This design was run with a modified .lib file in place of the original IHP SG13G2 PDK's. Gate delays, capacitances and power were changed (see the excerpt below), so these are not the results of the original IHP SG13G2. The PDK's .lef, .gds and wire RC files are unchanged.

[config.mk]
export PLATFORM = ihp-sg13g2
export DESIGN_NAME = rr_onehot_grant
export DESIGN_NICKNAME = d
export VERILOG_FILES = /design/src/rtl/rr_onehot_grant.sv
export SDC_FILE = /design/constraint.sdc
export NUM_CORES = 1
export LEC_CHECK = 0
export BUFFER_PORTS_ARGS = -buffer_cell sg13g2_buf_2
export CAP_MARGIN = 20
export CORE_AREA = 24 24 119 122
export CTS_CLUSTER_SIZE = 5
export DETAILED_ROUTE_END_ITERATION = 10
export DIE_AREA = 0 0 143 146
export LIB_FILES = /design/modified/sg13g2_stdcell_typ_1p20V_25C.lib
export PLACE_DENSITY_LB_ADDON = 0.25
export SLEW_MARGIN = 20
export SYNTH_ARGS = -nofsm -noshare
export SYNTH_HDL_FRONTEND = slang
export SYNTH_SLANG_ARGS = --single-unit
export TNS_END_PERCENT = 5
[constraint.sdc]
create_clock -name clk -period 3.5 [get_ports clk]
set_input_delay 0.525 -clock clk [delete_from_list [all_inputs] [get_ports clk]]
set_output_delay 0.525 -clock clk [all_outputs]
set_load 0.02 [all_outputs]
[src/rtl/rr_onehot_grant.sv]
// Round-robin arbiter with a registered one-hot grant held until ack.
// Define RR_TIMEOUT_EN to add forced release after TIMEOUT unacked grant cycles.
module rr_onehot_grant #(
   parameter int NUM_REQ = 8,
   parameter int TIMEOUT = 16
) (
   input  logic                       clk,
   input  logic                       resetn,
   input  logic [NUM_REQ-1:0]         req,
   input  logic                       gnt_ack,
   output logic [NUM_REQ-1:0]         gnt,
   output logic                       gnt_valid,
   output logic [$clog2(NUM_REQ)-1:0] gnt_idx,
   output logic                       timeout
);
   localparam int IW = $clog2(NUM_REQ);

   if (NUM_REQ < 2 || NUM_REQ > 32 || TIMEOUT < 1 || TIMEOUT > 65535) begin : g_param_chk
      $error("rr_onehot_grant: parameter out of range");
   end

   typedef enum logic {IDLE, GRANT} state_t;

   state_t             state, state_nxt;
   logic [IW-1:0]      ptr, ptr_nxt, idx_nxt, sel_idx;
   logic [NUM_REQ-1:0] gnt_nxt;
   logic               sel_found, force_rel;

   // NUM_REQ need not be a power of two, so wrap explicitly.
   function automatic logic [IW-1:0] wrap_add(input logic [IW-1:0] base, input int off);
      int s;
      s = int'(base) + off;
      if (s >= NUM_REQ) s = s - NUM_REQ;
      return IW'(s);
   endfunction

   // Scan downward so the lowest offset from ptr is the last (winning) assignment.
   always_comb begin
      sel_found = 1'b0;
      sel_idx   = '0;
      for (int k = NUM_REQ - 1; k >= 0; k--) begin
         if (req[wrap_add(ptr, k)]) begin
            sel_found = 1'b1;
            sel_idx   = wrap_add(ptr, k);
         end
      end
   end

   always_comb begin
      state_nxt = state;
      gnt_nxt   = gnt;
      idx_nxt   = gnt_idx;
      ptr_nxt   = ptr;
      unique case (state)
         IDLE: begin
            if (sel_found) begin
               state_nxt = GRANT;
               gnt_nxt   = NUM_REQ'(1) << sel_idx;
               idx_nxt   = sel_idx;
            end
         end
         GRANT: begin
            if (gnt_ack || force_rel) begin
               state_nxt = IDLE;
               gnt_nxt   = '0;
               idx_nxt   = '0;
               ptr_nxt   = wrap_add(gnt_idx, 1);
            end
         end
         default: begin
            state_nxt = IDLE;
            gnt_nxt   = '0;
            idx_nxt   = '0;
         end
      endcase
   end

   always_ff @(posedge clk or negedge resetn) begin
      if (!resetn) begin
         state   <= IDLE;
         ptr     <= '0;
         gnt     <= '0;
         gnt_idx <= '0;
      end else begin
         state   <= state_nxt;
         ptr     <= ptr_nxt;
         gnt     <= gnt_nxt;
         gnt_idx <= idx_nxt;
      end
   end

   assign gnt_valid = (state == GRANT);

`ifdef RR_TIMEOUT_EN
   localparam int CW = (TIMEOUT > 1) ? $clog2(TIMEOUT) : 1;

   logic [CW-1:0] cnt;

   // An ack in the expiry cycle wins, so no pulse in that case.
   assign force_rel = (state == GRANT) && !gnt_ack && (cnt == CW'(TIMEOUT - 1));

   always_ff @(posedge clk or negedge resetn) begin
      if (!resetn) begin
         cnt     <= '0;
         timeout <= 1'b0;
      end else begin
         timeout <= force_rel;
         if (state != GRANT)
            cnt <= '0;
         else if (!gnt_ack && !force_rel)
            cnt <= cnt + 1'b1;
      end
   end
`else
   assign force_rel = 1'b0;
   assign timeout   = 1'b0;
`endif

endmodule

[ihp-sg13g2_excerpts/config.mk]
# From ihp-sg13g2/config.mk (excerpt)
# The design's config.mk overrides what is set with ?=.
export DONT_USE_CELLS += \
sg13g2_lgcp_1 \
sg13g2_sighold \
sg13g2_slgcp_1 \
sg13g2_dfrbp_2
export IO_PLACER_V ?= Metal2
export IO_PLACER_H ?= Metal3
export CORE_MARGIN ?= 17.5
export PLACE_DENSITY ?= 0.65
export MIN_ROUTING_LAYER    ?= Metal2
export MAX_ROUTING_LAYER    ?= Metal5
[ihp-sg13g2_excerpts/tech.lef]
# From ihp-sg13g2/lef/sg13g2_tech.lef (excerpt)
LAYER Metal1
  TYPE ROUTING ;
  DIRECTION HORIZONTAL ;
  PITCH 0.42 ;
  WIDTH 0.16 ;
END Metal1
LAYER Metal2
  TYPE ROUTING ;
  DIRECTION VERTICAL ;
  PITCH 0.48 ;
  WIDTH 0.20 ;
END Metal2
LAYER Metal3
  TYPE ROUTING ;
  DIRECTION HORIZONTAL ;
  PITCH 0.42 ;
  WIDTH 0.20 ;
END Metal3
LAYER Metal4
  TYPE ROUTING ;
  DIRECTION VERTICAL ;
  PITCH 0.48 ;
  WIDTH 0.20 ;
END Metal4
LAYER Metal5
  TYPE ROUTING ;
  DIRECTION HORIZONTAL ;
  PITCH 0.42 ;
  WIDTH 0.20 ;
END Metal5
# From ihp-sg13g2/lef/sg13g2_stdcell.lef (excerpt)
SITE CoreSite
  CLASS CORE ;
  SIZE 0.48 BY 3.78 ;
END CoreSite
[ihp-sg13g2_excerpts/setRC.tcl]
# From ihp-sg13g2/setRC.tcl (excerpt)
# kohm/um and pF/um, for estimates until the routed wires are extracted.
set_layer_rc -layer Metal2 -resistance 2.53519E-03 -capacitance 1.69121E-04
set_layer_rc -layer Metal3 -resistance 1.54329E-03 -capacitance 1.82832E-04
set_layer_rc -layer Metal4 -resistance 6.31424E-04 -capacitance 1.66454E-04
set_layer_rc -layer Metal5 -resistance 6.84051E-04 -capacitance 8.57431E-05
set_wire_rc -signal -resistance 2.07259E-03 -capacitance 1.73072E-04
set_wire_rc -clock -resistance 2.48603E-03 -capacitance 1.44812E-04
[ihp-sg13g2_excerpts/modified/cells.lib]
/* modified .lib: these are not the original PDK's values */
/* An excerpt, not the whole library; the values are the modified ones that the flow read. It holds,
   for a selection of cell families, the type with the most instances after synthesis (run 1). It
   also covers part of the worst setup path after layout (run 1). Delay tables are given for some
   arcs of that path, cut to the rows and columns near its slews and loads. Where several tables fit
   an arc's edges, the slowest sets its delay; tables that set no delay on this path are left out.
   The other tables are samples, cut to their first index points. Other cells, attributes and tables
   are omitted. */
/* /design/modified/sg13g2_stdcell_typ_1p20V_25C.lib (modified) */
library (sg13g2_stdcell_typ_1p20V_25C) {
  delay_model : table_lookup;
  capacitive_load_unit (1,pf);
  leakage_power_unit : "1pW";
  time_unit : "1ns";
  voltage_unit : "1V";
  input_threshold_pct_fall : 50;
  input_threshold_pct_rise : 50;
  nom_voltage : 1.2;
  output_threshold_pct_fall : 50;
  output_threshold_pct_rise : 50;
  slew_lower_threshold_pct_fall : 20;
  slew_lower_threshold_pct_rise : 20;
  slew_upper_threshold_pct_fall : 80;
  slew_upper_threshold_pct_rise : 80;
  power_lut_template (POWER_7x7ds1) {
    variable_1 : input_transition_time;
    variable_2 : total_output_net_capacitance;
  }
  lu_table_template (TIMING_DELAY_7x7ds1) {
    variable_1 : input_net_transition;
    variable_2 : total_output_net_capacitance;
  }
  power_lut_template (passive_POWER_7x1ds1) {
    variable_1 : input_transition_time;
  }
  cell (sg13g2_a21o_1) {
    area : 12.7008;
    cell_leakage_power : 161.462;
    pin (X) {
      direction : "output";
      function : "((A1*A2)+B1)";
      max_capacitance : 0.3;
    }
    pin (A1) {
      direction : "input";
      capacitance : 0.00241865;
      rise_capacitance : 0.00241188;
      fall_capacitance : 0.00242542;
    }
    pin (A2) {
      direction : "input";
      capacitance : 0.00249853;
      rise_capacitance : 0.00253774;
      fall_capacitance : 0.00245932;
    }
    pin (B1) {
      direction : "input";
      capacitance : 0.00234215;
      rise_capacitance : 0.0023994;
      fall_capacitance : 0.00228491;
    }
  }
  cell (sg13g2_a221oi_1) {
    area : 14.5152;
    pin (Y) {
      direction : "output";
      function : "!((A1*A2)+(B1*B2)+C1)";
      max_capacitance : 0.3;
      timing () {
        related_pin : "A2";
        timing_sense : negative_unate;
        timing_type : combinational;
        when : "(A1 * B1 * !B2 * !C1)";
        cell_rise (TIMING_DELAY_7x7ds1) {
          index_1 ("0.0186, 0.0966");
          index_2 ("0.001, 0.0234, 0.039");
          values ( \
            "0.0854071, 0.229161, 0.327966", \
            "0.107199, 0.251858, 0.350813" \
          );
        }
      }
    }
    pin (A1) {
      direction : "input";
      capacitance : 0.00264023;
      rise_capacitance : 0.00261771;
      fall_capacitance : 0.00266275;
    }
    pin (A2) {
      direction : "input";
      capacitance : 0.0026722;
      rise_capacitance : 0.00271518;
      fall_capacitance : 0.00262923;
    }
    pin (B1) {
      direction : "input";
      capacitance : 0.00260283;
      rise_capacitance : 0.00259543;
      fall_capacitance : 0.00261024;
    }
    pin (B2) {
      direction : "input";
      capacitance : 0.00268833;
      rise_capacitance : 0.00274587;
      fall_capacitance : 0.00263079;
    }
    pin (C1) {
      direction : "input";
      capacitance : 0.00254175;
      rise_capacitance : 0.0026107;
      fall_capacitance : 0.0024728;
    }
  }
  cell (sg13g2_and2_1) {
    area : 9.072;
    cell_leakage_power : 148.619;
    pin (X) {
      direction : "output";
      function : "(A*B)";
      max_capacitance : 0.3;
    }
    pin (A) {
      direction : "input";
      capacitance : 0.00244086;
      rise_capacitance : 0.0024426;
      fall_capacitance : 0.00243911;
    }
    pin (B) {
      direction : "input";
      capacitance : 0.00243468;
      rise_capacitance : 0.00248592;
      fall_capacitance : 0.00238343;
    }
  }
  cell (sg13g2_and3_1) {
    area : 12.7008;
    pin (X) {
      direction : "output";
      function : "(A*B*C)";
      max_capacitance : 0.3;
      timing () {
        related_pin : "C";
        timing_sense : positive_unate;
        timing_type : combinational;
        cell_rise (TIMING_DELAY_7x7ds1) {
          index_1 ("0.0186, 0.0966");
          index_2 ("0.001, 0.0234, 0.039");
          values ( \
            "0.102966, 0.178324, 0.22243", \
            "0.132, 0.208011, 0.252019" \
          );
        }
      }
    }
    pin (A) {
      direction : "input";
      capacitance : 0.00243429;
      rise_capacitance : 0.00242746;
      fall_capacitance : 0.00244112;
    }
    pin (B) {
      direction : "input";
      capacitance : 0.00241383;
      rise_capacitance : 0.00245427;
      fall_capacitance : 0.0023734;
    }
    pin (C) {
      direction : "input";
      capacitance : 0.00242158;
      rise_capacitance : 0.00247355;
      fall_capacitance : 0.00236962;
    }
  }
  cell (sg13g2_buf_2) {
    area : 9.072;
    cell_leakage_power : 130.712;
    pin (X) {
      direction : "output";
      function : "A";
      max_capacitance : 0.6;
      timing () {
        related_pin : "A";
        timing_sense : positive_unate;
        timing_type : combinational;
        cell_fall (TIMING_DELAY_7x7ds1) {
          index_1 ("0.0186, 0.0966, 0.174");
          index_2 ("0.001, 0.0468, 0.078");
          values ( \
            "0.0488382, 0.0980544, 0.126165", \
            "0.077863, 0.128119, 0.156298", \
            "0.0969456, 0.148726, 0.177026" \
          );
        }
      }
    }
    pin (A) {
      direction : "input";
      capacitance : 0.00290738;
      rise_capacitance : 0.00295593;
      fall_capacitance : 0.00285883;
    }
  }
  cell (sg13g2_dfrbpq_1) {
    area : 48.9888;
    cell_leakage_power : 347.151;
    pin (Q) {
      direction : "output";
      function : "IQ";
      max_capacitance : 0.3;
      timing () {
        related_pin : "CLK";
        timing_sense : non_unate;
        timing_type : rising_edge;
        cell_rise (TIMING_DELAY_7x7ds1) {
          index_1 ("0.0186, 0.0966, 0.174");
          index_2 ("0.001, 0.0234, 0.039");
          values ( \
            "0.107855, 0.152874, 0.182762", \
            "0.133779, 0.179194, 0.209162", \
            "0.151491, 0.196822, 0.226783" \
          );
        }
      }
    }
    pin (CLK) {
      direction : "input";
      capacitance : 0.00227114;
      rise_capacitance : 0.00243487;
      fall_capacitance : 0.00208012;
      internal_power () {
        rise_power (passive_POWER_7x1ds1) {
          index_1 ("0.0186, 0.0966, 0.174");
          values ( \
            "0.013698, 0.013219, 0.0132518" \
          );
        }
      }
    }
    pin (D) {
      direction : "input";
      capacitance : 0.00116409;
      rise_capacitance : 0.00115581;
      fall_capacitance : 0.00117237;
    }
    pin (RESET_B) {
      direction : "input";
      capacitance : 0.00417106;
      rise_capacitance : 0.0041792;
      fall_capacitance : 0.00416427;
    }
    ff (IQ,IQN) {
      clear : "RESET_B'";
      clocked_on : "CLK";
      next_state : "D";
    }
  }
  cell (sg13g2_inv_2) {
    area : 7.2576;
    cell_leakage_power : 69.2758;
    pin (Y) {
      direction : "output";
      function : "!(A)";
      max_capacitance : 0.6;
      timing () {
        related_pin : "A";
        timing_sense : negative_unate;
        timing_type : combinational;
        cell_rise (TIMING_DELAY_7x7ds1) {
          index_1 ("0.0186, 0.0966");
          index_2 ("0.001, 0.0468, 0.078");
          values ( \
            "0.0200276, 0.0944184, 0.142855", \
            "0.0377031, 0.141922, 0.192301" \
          );
        }
      }
    }
    pin (A) {
      direction : "input";
      capacitance : 0.00533439;
      rise_capacitance : 0.00542982;
      fall_capacitance : 0.00523895;
    }
  }
  cell (sg13g2_mux2_1) {
    area : 18.144;
    cell_leakage_power : 278.363;
    pin (X) {
      direction : "output";
      function : "(!S*A0)+(S*A1)";
      max_capacitance : 0.3;
      timing () {
        related_pin : "A0";
        timing_sense : positive_unate;
        timing_type : combinational;
        cell_fall (TIMING_DELAY_7x7ds1) {
          index_1 ("0.0186, 0.0966");
          index_2 ("0.001, 0.0234, 0.039");
          values ( \
            "0.0816357, 0.144157, 0.175638", \
            "0.108178, 0.171615, 0.203253" \
          );
        }
      }
      internal_power () {
        related_pin : "S";
        rise_power (POWER_7x7ds1) {
          index_1 ("0.0186, 0.0966");
          index_2 ("0.001, 0.0234, 0.039");
          values ( \
            "0.00998445, 0.0104031, 0.0104334", \
            "0.00988397, 0.0102814, 0.0103456" \
          );
        }
      }
    }
    pin (A0) {
      direction : "input";
      capacitance : 0.00244688;
      rise_capacitance : 0.00248425;
      fall_capacitance : 0.00240951;
    }
    pin (A1) {
      direction : "input";
      capacitance : 0.00253846;
      rise_capacitance : 0.00257567;
      fall_capacitance : 0.00250124;
    }
    pin (S) {
      direction : "input";
      capacitance : 0.00444427;
      rise_capacitance : 0.004485;
      fall_capacitance : 0.00440355;
    }
  }
  cell (sg13g2_nand2_1) {
    area : 7.2576;
    cell_leakage_power : 73.121;
    pin (Y) {
      direction : "output";
      function : "!(A*B)";
      max_capacitance : 0.3;
    }
    pin (A) {
      direction : "input";
      capacitance : 0.00216445;
      rise_capacitance : 0.00219573;
      fall_capacitance : 0.00213317;
    }
    pin (B) {
      direction : "input";
      capacitance : 0.00223359;
      rise_capacitance : 0.00232202;
      fall_capacitance : 0.00214515;
    }
  }
  cell (sg13g2_nand3_1) {
    area : 9.072;
    pin (Y) {
      direction : "output";
      function : "!(A*B*C)";
      max_capacitance : 0.3;
      timing () {
        related_pin : "B";
        timing_sense : negative_unate;
        timing_type : combinational;
        cell_fall (TIMING_DELAY_7x7ds1) {
          index_1 ("0.0186, 0.0966, 0.174");
          index_2 ("0.001, 0.0234");
          values ( \
            "0.0415855, 0.147142", \
            "0.0618547, 0.173991", \
            "0.0752208, 0.198597" \
          );
        }
      }
    }
    pin (A) {
      direction : "input";
      capacitance : 0.00215983;
      rise_capacitance : 0.0021868;
      fall_capacitance : 0.00213285;
    }
    pin (B) {
      direction : "input";
      capacitance : 0.00225712;
      rise_capacitance : 0.00233618;
      fall_capacitance : 0.00217805;
    }
    pin (C) {
      direction : "input";
      capacitance : 0.00223438;
      rise_capacitance : 0.00232519;
      fall_capacitance : 0.00214357;
    }
  }
  cell (sg13g2_nor2_1) {
    area : 7.2576;
    cell_leakage_power : 82.9235;
    pin (Y) {
      direction : "output";
      function : "!(A+B)";
      max_capacitance : 0.3;
      timing () {
        related_pin : "A";
        timing_sense : negative_unate;
        timing_type : combinational;
        cell_rise (TIMING_DELAY_7x7ds1) {
          index_1 ("0.0186, 0.0966");
          index_2 ("0.001, 0.0234, 0.039");
          values ( \
            "0.0310414, 0.127959, 0.194395", \
            "0.0485518, 0.15099, 0.21765" \
          );
        }
      }
    }
    pin (A) {
      direction : "input";
      capacitance : 0.00255417;
      rise_capacitance : 0.00253023;
      fall_capacitance : 0.00257811;
    }
    pin (B) {
      direction : "input";
      capacitance : 0.00245201;
      rise_capacitance : 0.00251393;
      fall_capacitance : 0.00239009;
    }
  }
  cell (sg13g2_o21ai_1) {
    area : 9.072;
    cell_leakage_power : 73.4512;
    pin (Y) {
      direction : "output";
      function : "!((A1+A2)*B1)";
      max_capacitance : 0.3;
      timing () {
        related_pin : "B1";
        timing_sense : negative_unate;
        timing_type : combinational;
        when : "(!A1 * A2)";
        cell_rise (TIMING_DELAY_7x7ds1) {
          index_1 ("0.0186, 0.0966");
          index_2 ("0.001, 0.0234, 0.039");
          values ( \
            "0.0191342, 0.07582, 0.11399", \
            "0.0364942, 0.107497, 0.146497" \
          );
        }
      }
      internal_power () {
        related_pin : "B1";
        rise_power (POWER_7x7ds1) {
          index_1 ("0.0186, 0.0966, 0.174");
          index_2 ("0.001, 0.0234");
          values ( \
            "0.00220946, 0.00287948", \
            "0.00200937, 0.00257155", \
            "0.00220282, 0.00238282" \
          );
        }
      }
    }
    pin (A1) {
      direction : "input";
      capacitance : 0.00276467;
      rise_capacitance : 0.00284063;
      fall_capacitance : 0.00268871;
    }
    pin (A2) {
      direction : "input";
      capacitance : 0.00273929;
      rise_capacitance : 0.00289258;
      fall_capacitance : 0.002586;
    }
    pin (B1) {
      direction : "input";
      capacitance : 0.0026319;
      rise_capacitance : 0.00270569;
      fall_capacitance : 0.0025581;
    }
  }
  cell (sg13g2_or2_1) {
    area : 9.072;
    cell_leakage_power : 111.448;
    pin (X) {
      direction : "output";
      function : "(A+B)";
      max_capacitance : 0.3;
    }
    pin (A) {
      direction : "input";
      capacitance : 0.00281437;
      rise_capacitance : 0.0028036;
      fall_capacitance : 0.00282514;
    }
    pin (B) {
      direction : "input";
      capacitance : 0.00261872;
      rise_capacitance : 0.00267781;
      fall_capacitance : 0.00255961;
    }
  }
  cell (sg13g2_or3_2) {
    area : 14.5152;
    pin (X) {
      direction : "output";
      function : "(A+B+C)";
      max_capacitance : 0.6;
      timing () {
        related_pin : "A";
        timing_sense : positive_unate;
        timing_type : combinational;
        cell_rise (TIMING_DELAY_7x7ds1) {
          index_1 ("0.0186, 0.0966");
          index_2 ("0.001, 0.0468");
          values ( \
            "0.0729793, 0.145163", \
            "0.11588, 0.188757" \
          );
        }
      }
    }
    pin (A) {
      direction : "input";
      capacitance : 0.00294769;
      rise_capacitance : 0.00295714;
      fall_capacitance : 0.00293822;
    }
    pin (B) {
      direction : "input";
      capacitance : 0.00287456;
      rise_capacitance : 0.00291422;
      fall_capacitance : 0.00283489;
    }
    pin (C) {
      direction : "input";
      capacitance : 0.00273225;
      rise_capacitance : 0.0028443;
      fall_capacitance : 0.0026202;
    }
  }
  cell (sg13g2_tielo) {
    area : 7.2576;
    cell_leakage_power : 32.9734;
    pin (L_LO) {
      direction : "output";
      function : "0";
    }
  }
  cell (sg13g2_xor2_1) {
    area : 14.5152;
    cell_leakage_power : 134.916;
    pin (X) {
      direction : "output";
      function : "(A^B)";
      max_capacitance : 0.3;
      timing () {
        related_pin : "A";
        timing_sense : non_unate;
        timing_type : combinational;
        cell_rise (TIMING_DELAY_7x7ds1) {
          index_1 ("0.0186, 0.0966");
          index_2 ("0.001, 0.0234");
          values ( \
            "0.0687097, 0.22308", \
            "0.102187, 0.261807" \
          );
        }
      }
    }
    pin (A) {
      direction : "input";
      capacitance : 0.00505584;
      rise_capacitance : 0.00511601;
      fall_capacitance : 0.00499565;
    }
    pin (B) {
      direction : "input";
      capacitance : 0.00451934;
      rise_capacitance : 0.00459076;
      fall_capacitance : 0.00444792;
    }
  }
}
# results with the modified .lib
# Cells and area after synthesis (run 1), for the excerpt's cell types
# synth_cells_by_type
cell,count,total_area_um2
nand2_1,23,166.9
o21ai_1,21,190.5
mux2_1,18,326.6
dfrbpq_1,15,734.8
nor2_1,13,94.3
a21o_1,9,114.3
a221oi_1,8,116.1
and2_1,8,72.6
or2_1,8,72.6
buf_2,6,54.4
xor2_1,4,58.1
inv_2,4,29.0
nand3_1,3,27.2
or3_2,2,29.0
and3_1,1,12.7
tielo,1,7.3
types not in the excerpt (19),80,1197.3
total,224,3303.8

# Worst setup path after layout (run 1), arc by arc
# Extracted parasitics: loads include the wires, and delays are computed at the effective capacitance, not at the whole load.
# layout_path_start
path_type,input port to flip-flop
input_arrival_ns,0.5250
# layout_arcs
cell,pins,edge_in_out,input_wire_delay_ns,input_slew_ns,load_cap_pF,cell_delay_ns
buf_2,A->X,fall->fall,0.0000,0.0001,0.0230,0.0653
buf_1,A->X,fall->fall,0.0003,0.0372,0.0271,0.0994
mux2_1,A0->X,fall->fall,0.0002,0.0719,0.0037,0.1073
a221oi_1,A2->Y,fall->rise,0.0000,0.0314,0.0037,0.1062
or3_2,A->X,rise->rise,0.0000,0.0840,0.0258,0.1481
and3_1,C->X,rise->rise,0.0005,0.0643,0.0194,0.1818
nand3_1,B->Y,rise->fall,0.0005,0.0945,0.0080,0.0960
o21ai_1,B1->Y,fall->rise,0.0001,0.0719,0.0152,0.0731
buf_1,A->X,rise->rise,0.0001,0.1304,0.0287,0.1386
and2_1,B->X,rise->rise,0.0001,0.0986,0.0042,0.1122
a21o_1,B1->X,rise->rise,0.0000,0.0319,0.0030,0.0466
# layout_path_end
arrival_ns,1.7014
t_required_ns,3.5620
slack_ns,1.8605

# results with the modified .lib
==> flow_summary.toml, run 1 <==
[logic_synthesis]
synth_area_per_cell_um2 = 14.8
synth_area_leaders = "dfrbpq_1 22%, mux4_1 15%, mux2_1 9.9%"
ys_top_cells_by_count = "23 x nand2_1, 21 x o21ai_1, 18 x mux2_1"
yosys_most_used_dff = "dfrbpq_1"
synth_compound_area_share_pct = 16.9
synthMostInstantiatedCell = "nand2_1"
syn-num-nets = 235
yosys.area.top_type = "dfrbpq_1"
synth_mux_area_share_pct = 25.5
yosysSeqAreaShare_pct = 22.2
synthSimpleGateAreaFrac_pct = 25.5
synth_warnings = 1
yosysTopAreaCellShare_pct = 22.2
synth_comb_area_leader = "multiplexers"
synth_xor_area_share_pct = 1.76
synth_area_mm2 = 0.00330
ys_ff_latch = 15
netlist_instances = 224
synthDistinctLibCells = 35

[clock_network]
cts-root-buf = "buf_4"
clock-sinks = 15
post_cts_resized = 0
htree_num_levels = 2
ctsHoldBuffers = 0
cts_tree = "built"
cts_made_buffers = 5
clkLatencyLatePin_ns = 0.14
cts_buffer_depth = 2
postCtsSetupBuffers = 0
clkTransAtPathRegs_ns = 0.03

[run_status]
status = "finished clean"

[timing]
hold_slack_ns = 0.190
relSlewSlack_pct = 89.7
period_needed_ns = 1.64
drv_slew = 0
drv_fanout = 0
setup_viol = 0
rsz0062_at_grt = "no"
hold_viol_final = 0
tightest_slew_ns = 0.259
finClkSkew_ns = 0.000441
fin_tns_setup_ns = 0
fmax_ghz = 0.610
min_period_over_period_pct = 46.8

[layout]
drive_gt1_share_pct = 14.3
antenna_cells = 0
nets = 271
syn_to_final_growth_pct = 7.52

[placed_design]
hpwlAfterDp_mm = 5.71
portBuffers = 22
gp_congestion = 0.479

[global_route]
grt_pass1_wl_mm = 11.6
grt_pass1_vias = 1862
grt_max_degree = 9
overflow = 0
antenna_found_initial = 0
grt.total_usage_pct = 4.75

[power]
combPwrFrac_pct = 62.0
power_density_mw_per_mm2 = 393
ir_worst_vdd_mv = 2.52
p_sw_uw = 487
p_int_uw = 910
p_leak_nw = 213
power_frac_clock_pct = 6.2
swShare_pct = 34.9
power_frac_seq_pct = 31.8

[setup_path]
crit_type = "primary input to flip-flop"
rr_startpoint = "ptr[2]"
reg2reg_depth = 11
reg2reg_slack_ns = 1.88
cp.required_ns = 3.56
critPathLaunchType = "primary input"
crit_path_end_kind = "flip-flop"
arrival_ns = 1.70
r2r-end = "gnt[5]"
cp_max_fo = 8

[hold_path]
hold_path_startpoint = "gnt[1]"
hold_path.class = "flip-flop to flip-flop"
holdPathStages = 2
hold_end = "gnt[1]"

[floorplanning]
pin_count = 24
start_util_pct = 37.0
tapCellCount = 0
core_area_mm2 = 0.00894
die_area_mm2 = 0.0209
fp.dieH_um = 146
die_x_um = 143
rows = 25

[detailed_routing]
drc_errors = 0
drt_iter0_drc = 99
vias_per_cell = 6.81
wirelength_mm = 7.00
ant_nets = 0
wl_per_cell_um = 27.0
vias = 1765
firstDrtPassIters = 4

[job]
cap_viol_max_count = 0
kinds of logic after synthesis:
kind of cell    Yosys count
simple gates             94
compound gates           52
mux                      32
buf+inv                  26
flops                    15
xor+xnor                  4
other cells               1
placed cells by master, fill, tap and decap left out, types with 2 or more instances in the layout:
cell type	instances
a21o_1	9
a21oi_1	9
a221oi_1	8
a22oi_1	5
and2_1	8
buf_1	26
buf_2	22
buf_4	5
dfrbpq_1	15
inv_1	4
inv_2	4
mux2_1	18
mux4_1	13
nand2_1	23
nand2b_1	12
nand3_1	3
nand4_1	2
nor2_1	13
nor2b_1	6
nor3_1	8
o21ai_1	21
or2_1	8
or3_1	2
or3_2	2
xor2_1	4
critical path, stage by stage:
cell      delay (ns)
buf_2           0.07
buf_1           0.10
mux2_1          0.11
a221oi_1        0.11
or3_2           0.15
and3_1          0.18
nand3_1         0.10
o21ai_1         0.07
buf_1           0.14
and2_1          0.11
a21o_1          0.05
layout make-up:
| class | instances | area, um^2 |
|---|---|---|
| Fill cell | 585 | 5380 |
| Sequential cell | 15 | 735 |
| Tie cell | 1 | 7.26 |
| Inverter | 8 | 50.8 |
| Clock buffer | 6 | 79.8 |
| Multi-Input combinational cell | 182 | 2300 |
| Timing Repair Buffer | 47 | 381 |
power by group through the flow:
stage	clock network [mW]	registers, mW	logic, mW
after global routing	0.0987	0.453	0.955
after floorplan	0	0.467	0.682
after global placement	0	0.448	0.867
after detailed placement	0	0.449	0.863
final	0.0862	0.445	0.866
after CTS	0.0889	0.446	0.867
metal layers:
metal	part of all wire (%)	wire, um	up-vias	global-route usage (%)
Metal1	-	-	907	-
Metal2	56	3960	831	12.3
Metal3	42	2950	27	7.24
Metal4	1.4	99	0	0
Metal5	0	0	-	0
state kept, by name, indices dropped and copies added, names as in the netlist:
name / cells
gnt: 8
gnt_valid: 1
ptr: 3
gnt_idx: 3
stage by stage:
stage / std cells / util (%) / power (mW) / instance area (um^2) / setup slack [ns]
CTS: 259 / 39.8 / 1.40 / 3550 / 1.87
global route: 259 / 39.8 / 1.51 / 3550 / 1.76
finish: 259 / 39.8 / 1.40 / 3550 / 1.86
detailed placement: 253 / 38.9 / 1.31 / 3470 / 1.72
floorplan: 224 / - / 1.15 / 3300 / 2.01
global placement: 253 / 38.9 / 1.32 / 3470 / 1.70
worst max path at each step:
stage | cells after the start | slack, ns | endpoint | start
6_report | 11 | 1.86 | gnt[5] | req[2]
5_1_grt | 11 | 1.76 | gnt[5] | ptr[2]
4_1_cts | 11 | 1.87 | gnt[5] | req[2]
3_5_place_dp | 11 | 1.72 | gnt[5] | req[2]
3_3_place_gp | 11 | 1.70 | gnt[5] | req[2]
2_1_floorplan | 9 | 2.01 | gnt[7] | req[7]
Power figures use the tool's default switching activity.
==> run 2: changes to the inputs <==
- clock period: 3.5 -> 1.3 ns (I/O delays scaled with it)
# results with the modified .lib
==> run 2 against run 1 <==
Sequential power increased to 2.8 times the previous value. Power grew to 2.9 times the previous value. Clock power rose to 2.9 times the previous value. First-iteration DRC count up 38%. Non-clock buffer count increased by 38. Largest power group unchanged. Worst setup slack worse by 1.8 ns. Via count grew 5.3%. Highest routed layer unchanged. Sequential share of layout area decreased by 1.9 points. Combinational power grew to 3.0 times the previous value. Routed wire length grew 5.3%. Critical path depth down 2. Largest cell class unchanged. Clock skew up 0.0058 ns.
==> flow_summary.toml, run 2 (synthesis gave the netlist of run 1 again) <==
[placed_design]
place_ws_ns = -0.0133
gp_congestion = 0.474
portBuffers = 22
dp_cells = 283
hpwlAfterDp_mm = 6.00

[hold_path]
hold_path.class = "flip-flop to flip-flop"

[floorplanning]
pin_count = 24
core_area_mm2 = 0.00894
die_x_um = 143
tapCellCount = 0
start_util_pct = 37.0
rows = 25
fp.dieH_um = 146
die_area_mm2 = 0.0209

[detailed_routing]
wl_metal2_mm = 4.16
metal4_length_um = 119
route.metal3.wl_mm = 3.10
drc_errors = 0
vias = 1859
ant_nets = 0
wirelength_mm = 7.38
vias_per_cell = 6.26
routed.top_layer = "Metal4"
drt_iter0_drc = 137
firstDrtPassIters = 4
wl_per_cell_um = 24.8

[global_route]
grt_pass1_vias = 1891
grt.total_usage_pct = 4.88
antenna_found_initial = 0
grt_max_degree = 9
overflow = 0
grt_pass1_wl_mm = 11.7

[clock_network]
cts_buffer_depth = 2
cts_tree = "built"
htree_num_levels = 2
clkLatencyLatePin_ns = 0.14
ctsHoldBuffers = 0
clock-sinks = 15
cts_made_buffers = 5
clkTransAtPathRegs_ns = 0.03
cts-root-buf = "buf_4"

[power]
p_leak_nw = 203
power_density_mw_per_mm2 = 1040
ir_worst_vdd_mv = 7.95

[timing]
rsz0062_at_grt = "yes"
drv_slew = 0
hold_viol_final = 0
finClkSkew_ns = 0.00624
fmax_ghz = 0.803
drv_fanout = 0
period_needed_ns = 1.25
min_period_over_period_pct = 95.8
layout_setup_ws_ns = 0.0543
setup_viol = 0
relSlewSlack_pct = 92.5
fin_tns_setup_ns = 0
tightest_slew_ns = 0.187

[layout]
nets = 309
drive_gt1_share_pct = 19.5
max_flop_register = "gnt"
top_regs = "gnt x8, gnt_idx x3, ptr x3"
mostFrequentLayoutCell = "buf_1"
final_cell_mix = "48 x buf_1, 31 x buf_2, 23 x nand2_1"
syn_to_final_growth_pct = 19.2
antenna_cells = 0
largest_reg_flops = 8
instances_no_fill = 297

[setup_path]
cp_max_fo = 6
critPathLaunchType = "flip-flop"
cp.required_ns = 1.36
crit_type = "flip-flop to flip-flop"
arrival_ns = 1.30
crit_path_end_kind = "flip-flop"

[job]
cap_viol_max_count = 0

[run_status]
status = "finished clean"
-- run 2: changes by cell type in the layout (fill, tap and decap cells not counted), sizes merged --
cell,before,now
buf,53,91
-- run 2: final cells by class --
type                    instances  area (um^2)
multi-input cells             182         2300
inverters                       8         58.1
tie cells                       1         7.26
clock buffers                   6         79.8
repair buffers                 85          751
fillers                       578         5000
flip-flops and latches         15          740
-- run 2: worst paths after layout --
check	from	endpoint	slack (ns)	cells after the start
min	gnt[3]	gnt[3]	0.19	2
max	ptr[2]	gnt[6]	0.05	9
min in group asynchronous	resetn	gnt[2]	0.22	1
max in group asynchronous	resetn	ptr[1]	0.85	2
min reg2reg	gnt[3]	gnt[3]	0.19	2
max reg2reg	ptr[2]	gnt[6]	0.05	9
-- run 2: timing repair --
| item | in CTS | in global routing |
|---|---|---|
| setup buffers | 1 | 7 |
| setup endpoints to repair | 7 | 11 |
| gates resized for setup | 0 | 16 |
| pin swaps | 0 | 10 |
-- run 2: worst max-delay path, cell delays in order, from the launching register on --
cell and delay [ns]:
dfrbpq_2 0.17, buf_1 0.07, mux2_1 0.15, mux2_1 0.11, o21ai_1 0.09, and3_2 0.18, a221oi_1 0.06, or2_2 0.16
or2_1 0.13, o21ai_1 0.05
-- run 2: metal layers --
metal / global-route usage [%] / up-vias
Metal5: 0 / -
Metal4: 0.0870 / 0
Metal3: 7.24 / 22
Metal2: 12.8 / 853
Metal1: - / 984
-- run 2: stage by stage --
stage	util [%]	instance area [um^2]	hold slack, ns	total power, mW
floorplan	-	3300	0.214	3.09
global placement	41.7	3720	0.187	3.71
detailed placement	41.7	3720	0.189	3.71
CTS	42.7	3820	0.194	3.99
global route	44.1	3940	0.201	4.41
finish	44.1	3940	0.193	4.10
-- run 2: power by group --
part           switching, mW  internal [mW]
Clock                  0.113          0.133
Sequential             0.123           1.11
Combinational           1.17           1.46
==> run 3: changes to the inputs <==
- CORE_AREA: 24 24 119 122 -> 24 24 107 110
- DIE_AREA: 0 0 143 146 -> 0 0 131 134
# results with the modified .lib
==> run 3 against run 2 <==
Clock skew fell by 0.00076 ns. Combinational power barely moved. Utilization rose by 13 points. Worst hold slack got worse by 0.0014 ns. Clock power fell by 5%. Via count fell by 0.48%. Critical path type unchanged.
==> flow_summary.toml, run 3 (synthesis gave the netlist of run 1 again) <==
[layout]
nets = 303
mostFrequentLayoutCell = "buf_1"
antenna_cells = 0
fin_util_pct = 56.7
nFillCells = 416
fin_area_mm2 = 0.00389
top_regs = "gnt x8, gnt_idx x3, ptr x3"
largest_reg_flops = 8
area.sequential_um2 = 740
multi_input_area_mm2 = 0.00230
max_flop_register = "gnt"
syn_to_final_growth_pct = 17.8
drive_gt1_share_pct = 19.2
final_cell_mix = "42 x buf_1, 32 x buf_2, 23 x nand2_1"
instances_no_fill = 291

[setup_path]
critPathLaunchType = "flip-flop"
cp_max_fo = 4
worstPathCellList = "buf_8 -> mux4_1 -> or2_1 -> mux2_1 -> a221oi_1 -> a221oi_1 -> or3_2 -> buf_1 -> a21o_1"
crit_type = "flip-flop to flip-flop"
crit_path_end_kind = "flip-flop"
cpMostUsedCell = "a221oi_1"
critical_path.slowest_cell = "or3_2"
critPathBufInv = 2
arrival_ns = 1.31
slowest_delay_ns = 0.21
cp_top_family = "simple AND/OR/NAND/NOR gates"
cp.required_ns = 1.36

[floorplanning]
tapCellCount = 0
fp.dieH_um = 134
core_area_mm2 = 0.00687
die_area_mm2 = 0.0176
pin_count = 24
rows = 22
die_x_um = 131
start_util_pct = 48.1

[clock_network]
cts_buffer_depth = 2
ctsHoldBuffers = 0
cts_made_buffers = 5
cts-root-buf = "buf_4"
cts_tree = "built"
clock-sinks = 15
htree_num_levels = 2
clkLatencyLatePin_ns = 0.14
clkTransAtPathRegs_ns = 0.03

[global_route]
grt_pass1_vias = 1845
antenna_found_initial = 0
overflow = 0
grt_pass1_wl_mm = 11.2
grt.total_usage_pct = 5.46
grt_max_degree = 9

[job]
cap_viol_max_count = 0

[timing]
relSlewSlack_pct = 93.1
rsz0062_at_grt = "yes"
hold_viol_final = 0
finClkSkew_ns = 0.00548
period_needed_ns = 1.25
fin_tns_setup_ns = 0
fmax_ghz = 0.800
tightest_slew_ns = 0.174
setup_viol = 0
drv_fanout = 0
min_period_over_period_pct = 96.2
drv_slew = 0

[placed_design]
portBuffers = 22
gp_congestion = 0.494
placed_cell_area_mm2 = 0.00371
hpwlAfterDp_mm = 5.86
dp_cells = 278

[detailed_routing]
vias_per_cell = 6.36
wl_per_cell_um = 24.6
ant_nets = 0
wirelength_mm = 7.15
drc_errors = 0
firstDrtPassIters = 4
vias = 1850
drt_iter0_drc = 123

[power]
p_leak_nw = 130
power.total_mw = 4.06
ir_worst_vdd_mv = 7.10
power_density_mw_per_mm2 = 1040

[hold_path]
hold_path.class = "flip-flop to flip-flop"

[run_status]
status = "finished clean"
## run 3: area by class of cell
class / count / area share, %
multi-input combinational: 182 / 59.1
sequential: 15 / 19.0
timing repair buffer: 79 / 18.3
clock buffer: 6 / 2.05
inverter: 8 / 1.40
tie: 1 / 0.186
## run 3: routing by layer
metal	up-vias	GRT usage, %	routed length (um)
Metal1	971	-	-
Metal2	821	15.2	3990
Metal3	58	7.64	2810
Metal4	0	0	350
Metal5	-	0	0
## run 3: stage by stage
step	setup WS [ns]	hold slack [ns]
after floorplan	0.138	0.214
after global placement	0.0135	0.186
after detailed placement	-0.0122	0.188
after CTS	0.00980	0.193
after global routing	-0.0210	0.207
final	0.0496	0.191
## run 3: what timing repair did
action,4_1_cts,5_1_grt
hold endpoints to repair,0,0
setup buffers,0,7
pin swaps,0,7
endpoints found under the setup margin,4,11
gates resized for setup,1,9
## run 3: final timing paths
check,start,endpoint,slack (ns),cells after the start
setup / recovery,ptr[0],gnt[5],0.05,9
hold / removal,gnt[2],gnt[2],0.19,2
setup reg to reg,ptr[0],gnt[5],0.05,9
hold reg to reg,gnt[2],gnt[2],0.19,2
max in group asynchronous,resetn,gnt[7],0.86,2
min in group asynchronous,resetn,gnt[0],0.23,1
## run 3: power breakdown
group	total, mW	switching [mW]	internal (mW)
clock network	0.234	0.101	0.133
logic	2.61	1.17	1.44
registers	1.22	0.112	1.11
total	4.06	1.38	2.68
## run 3: worst reg2reg max path, delay by kind of cell, from the launching register on
| kind | cells | stage delay [ns] |
|---|---|---|
| buffers and inverters | 2 | 0.13 |
| AND/OR/NAND/NOR | 2 | 0.33 |
| flip-flops | 1 | 0.15 |
| AO/OA/AOI/OAI | 3 | 0.26 |
| multiplexers | 2 | 0.30 |
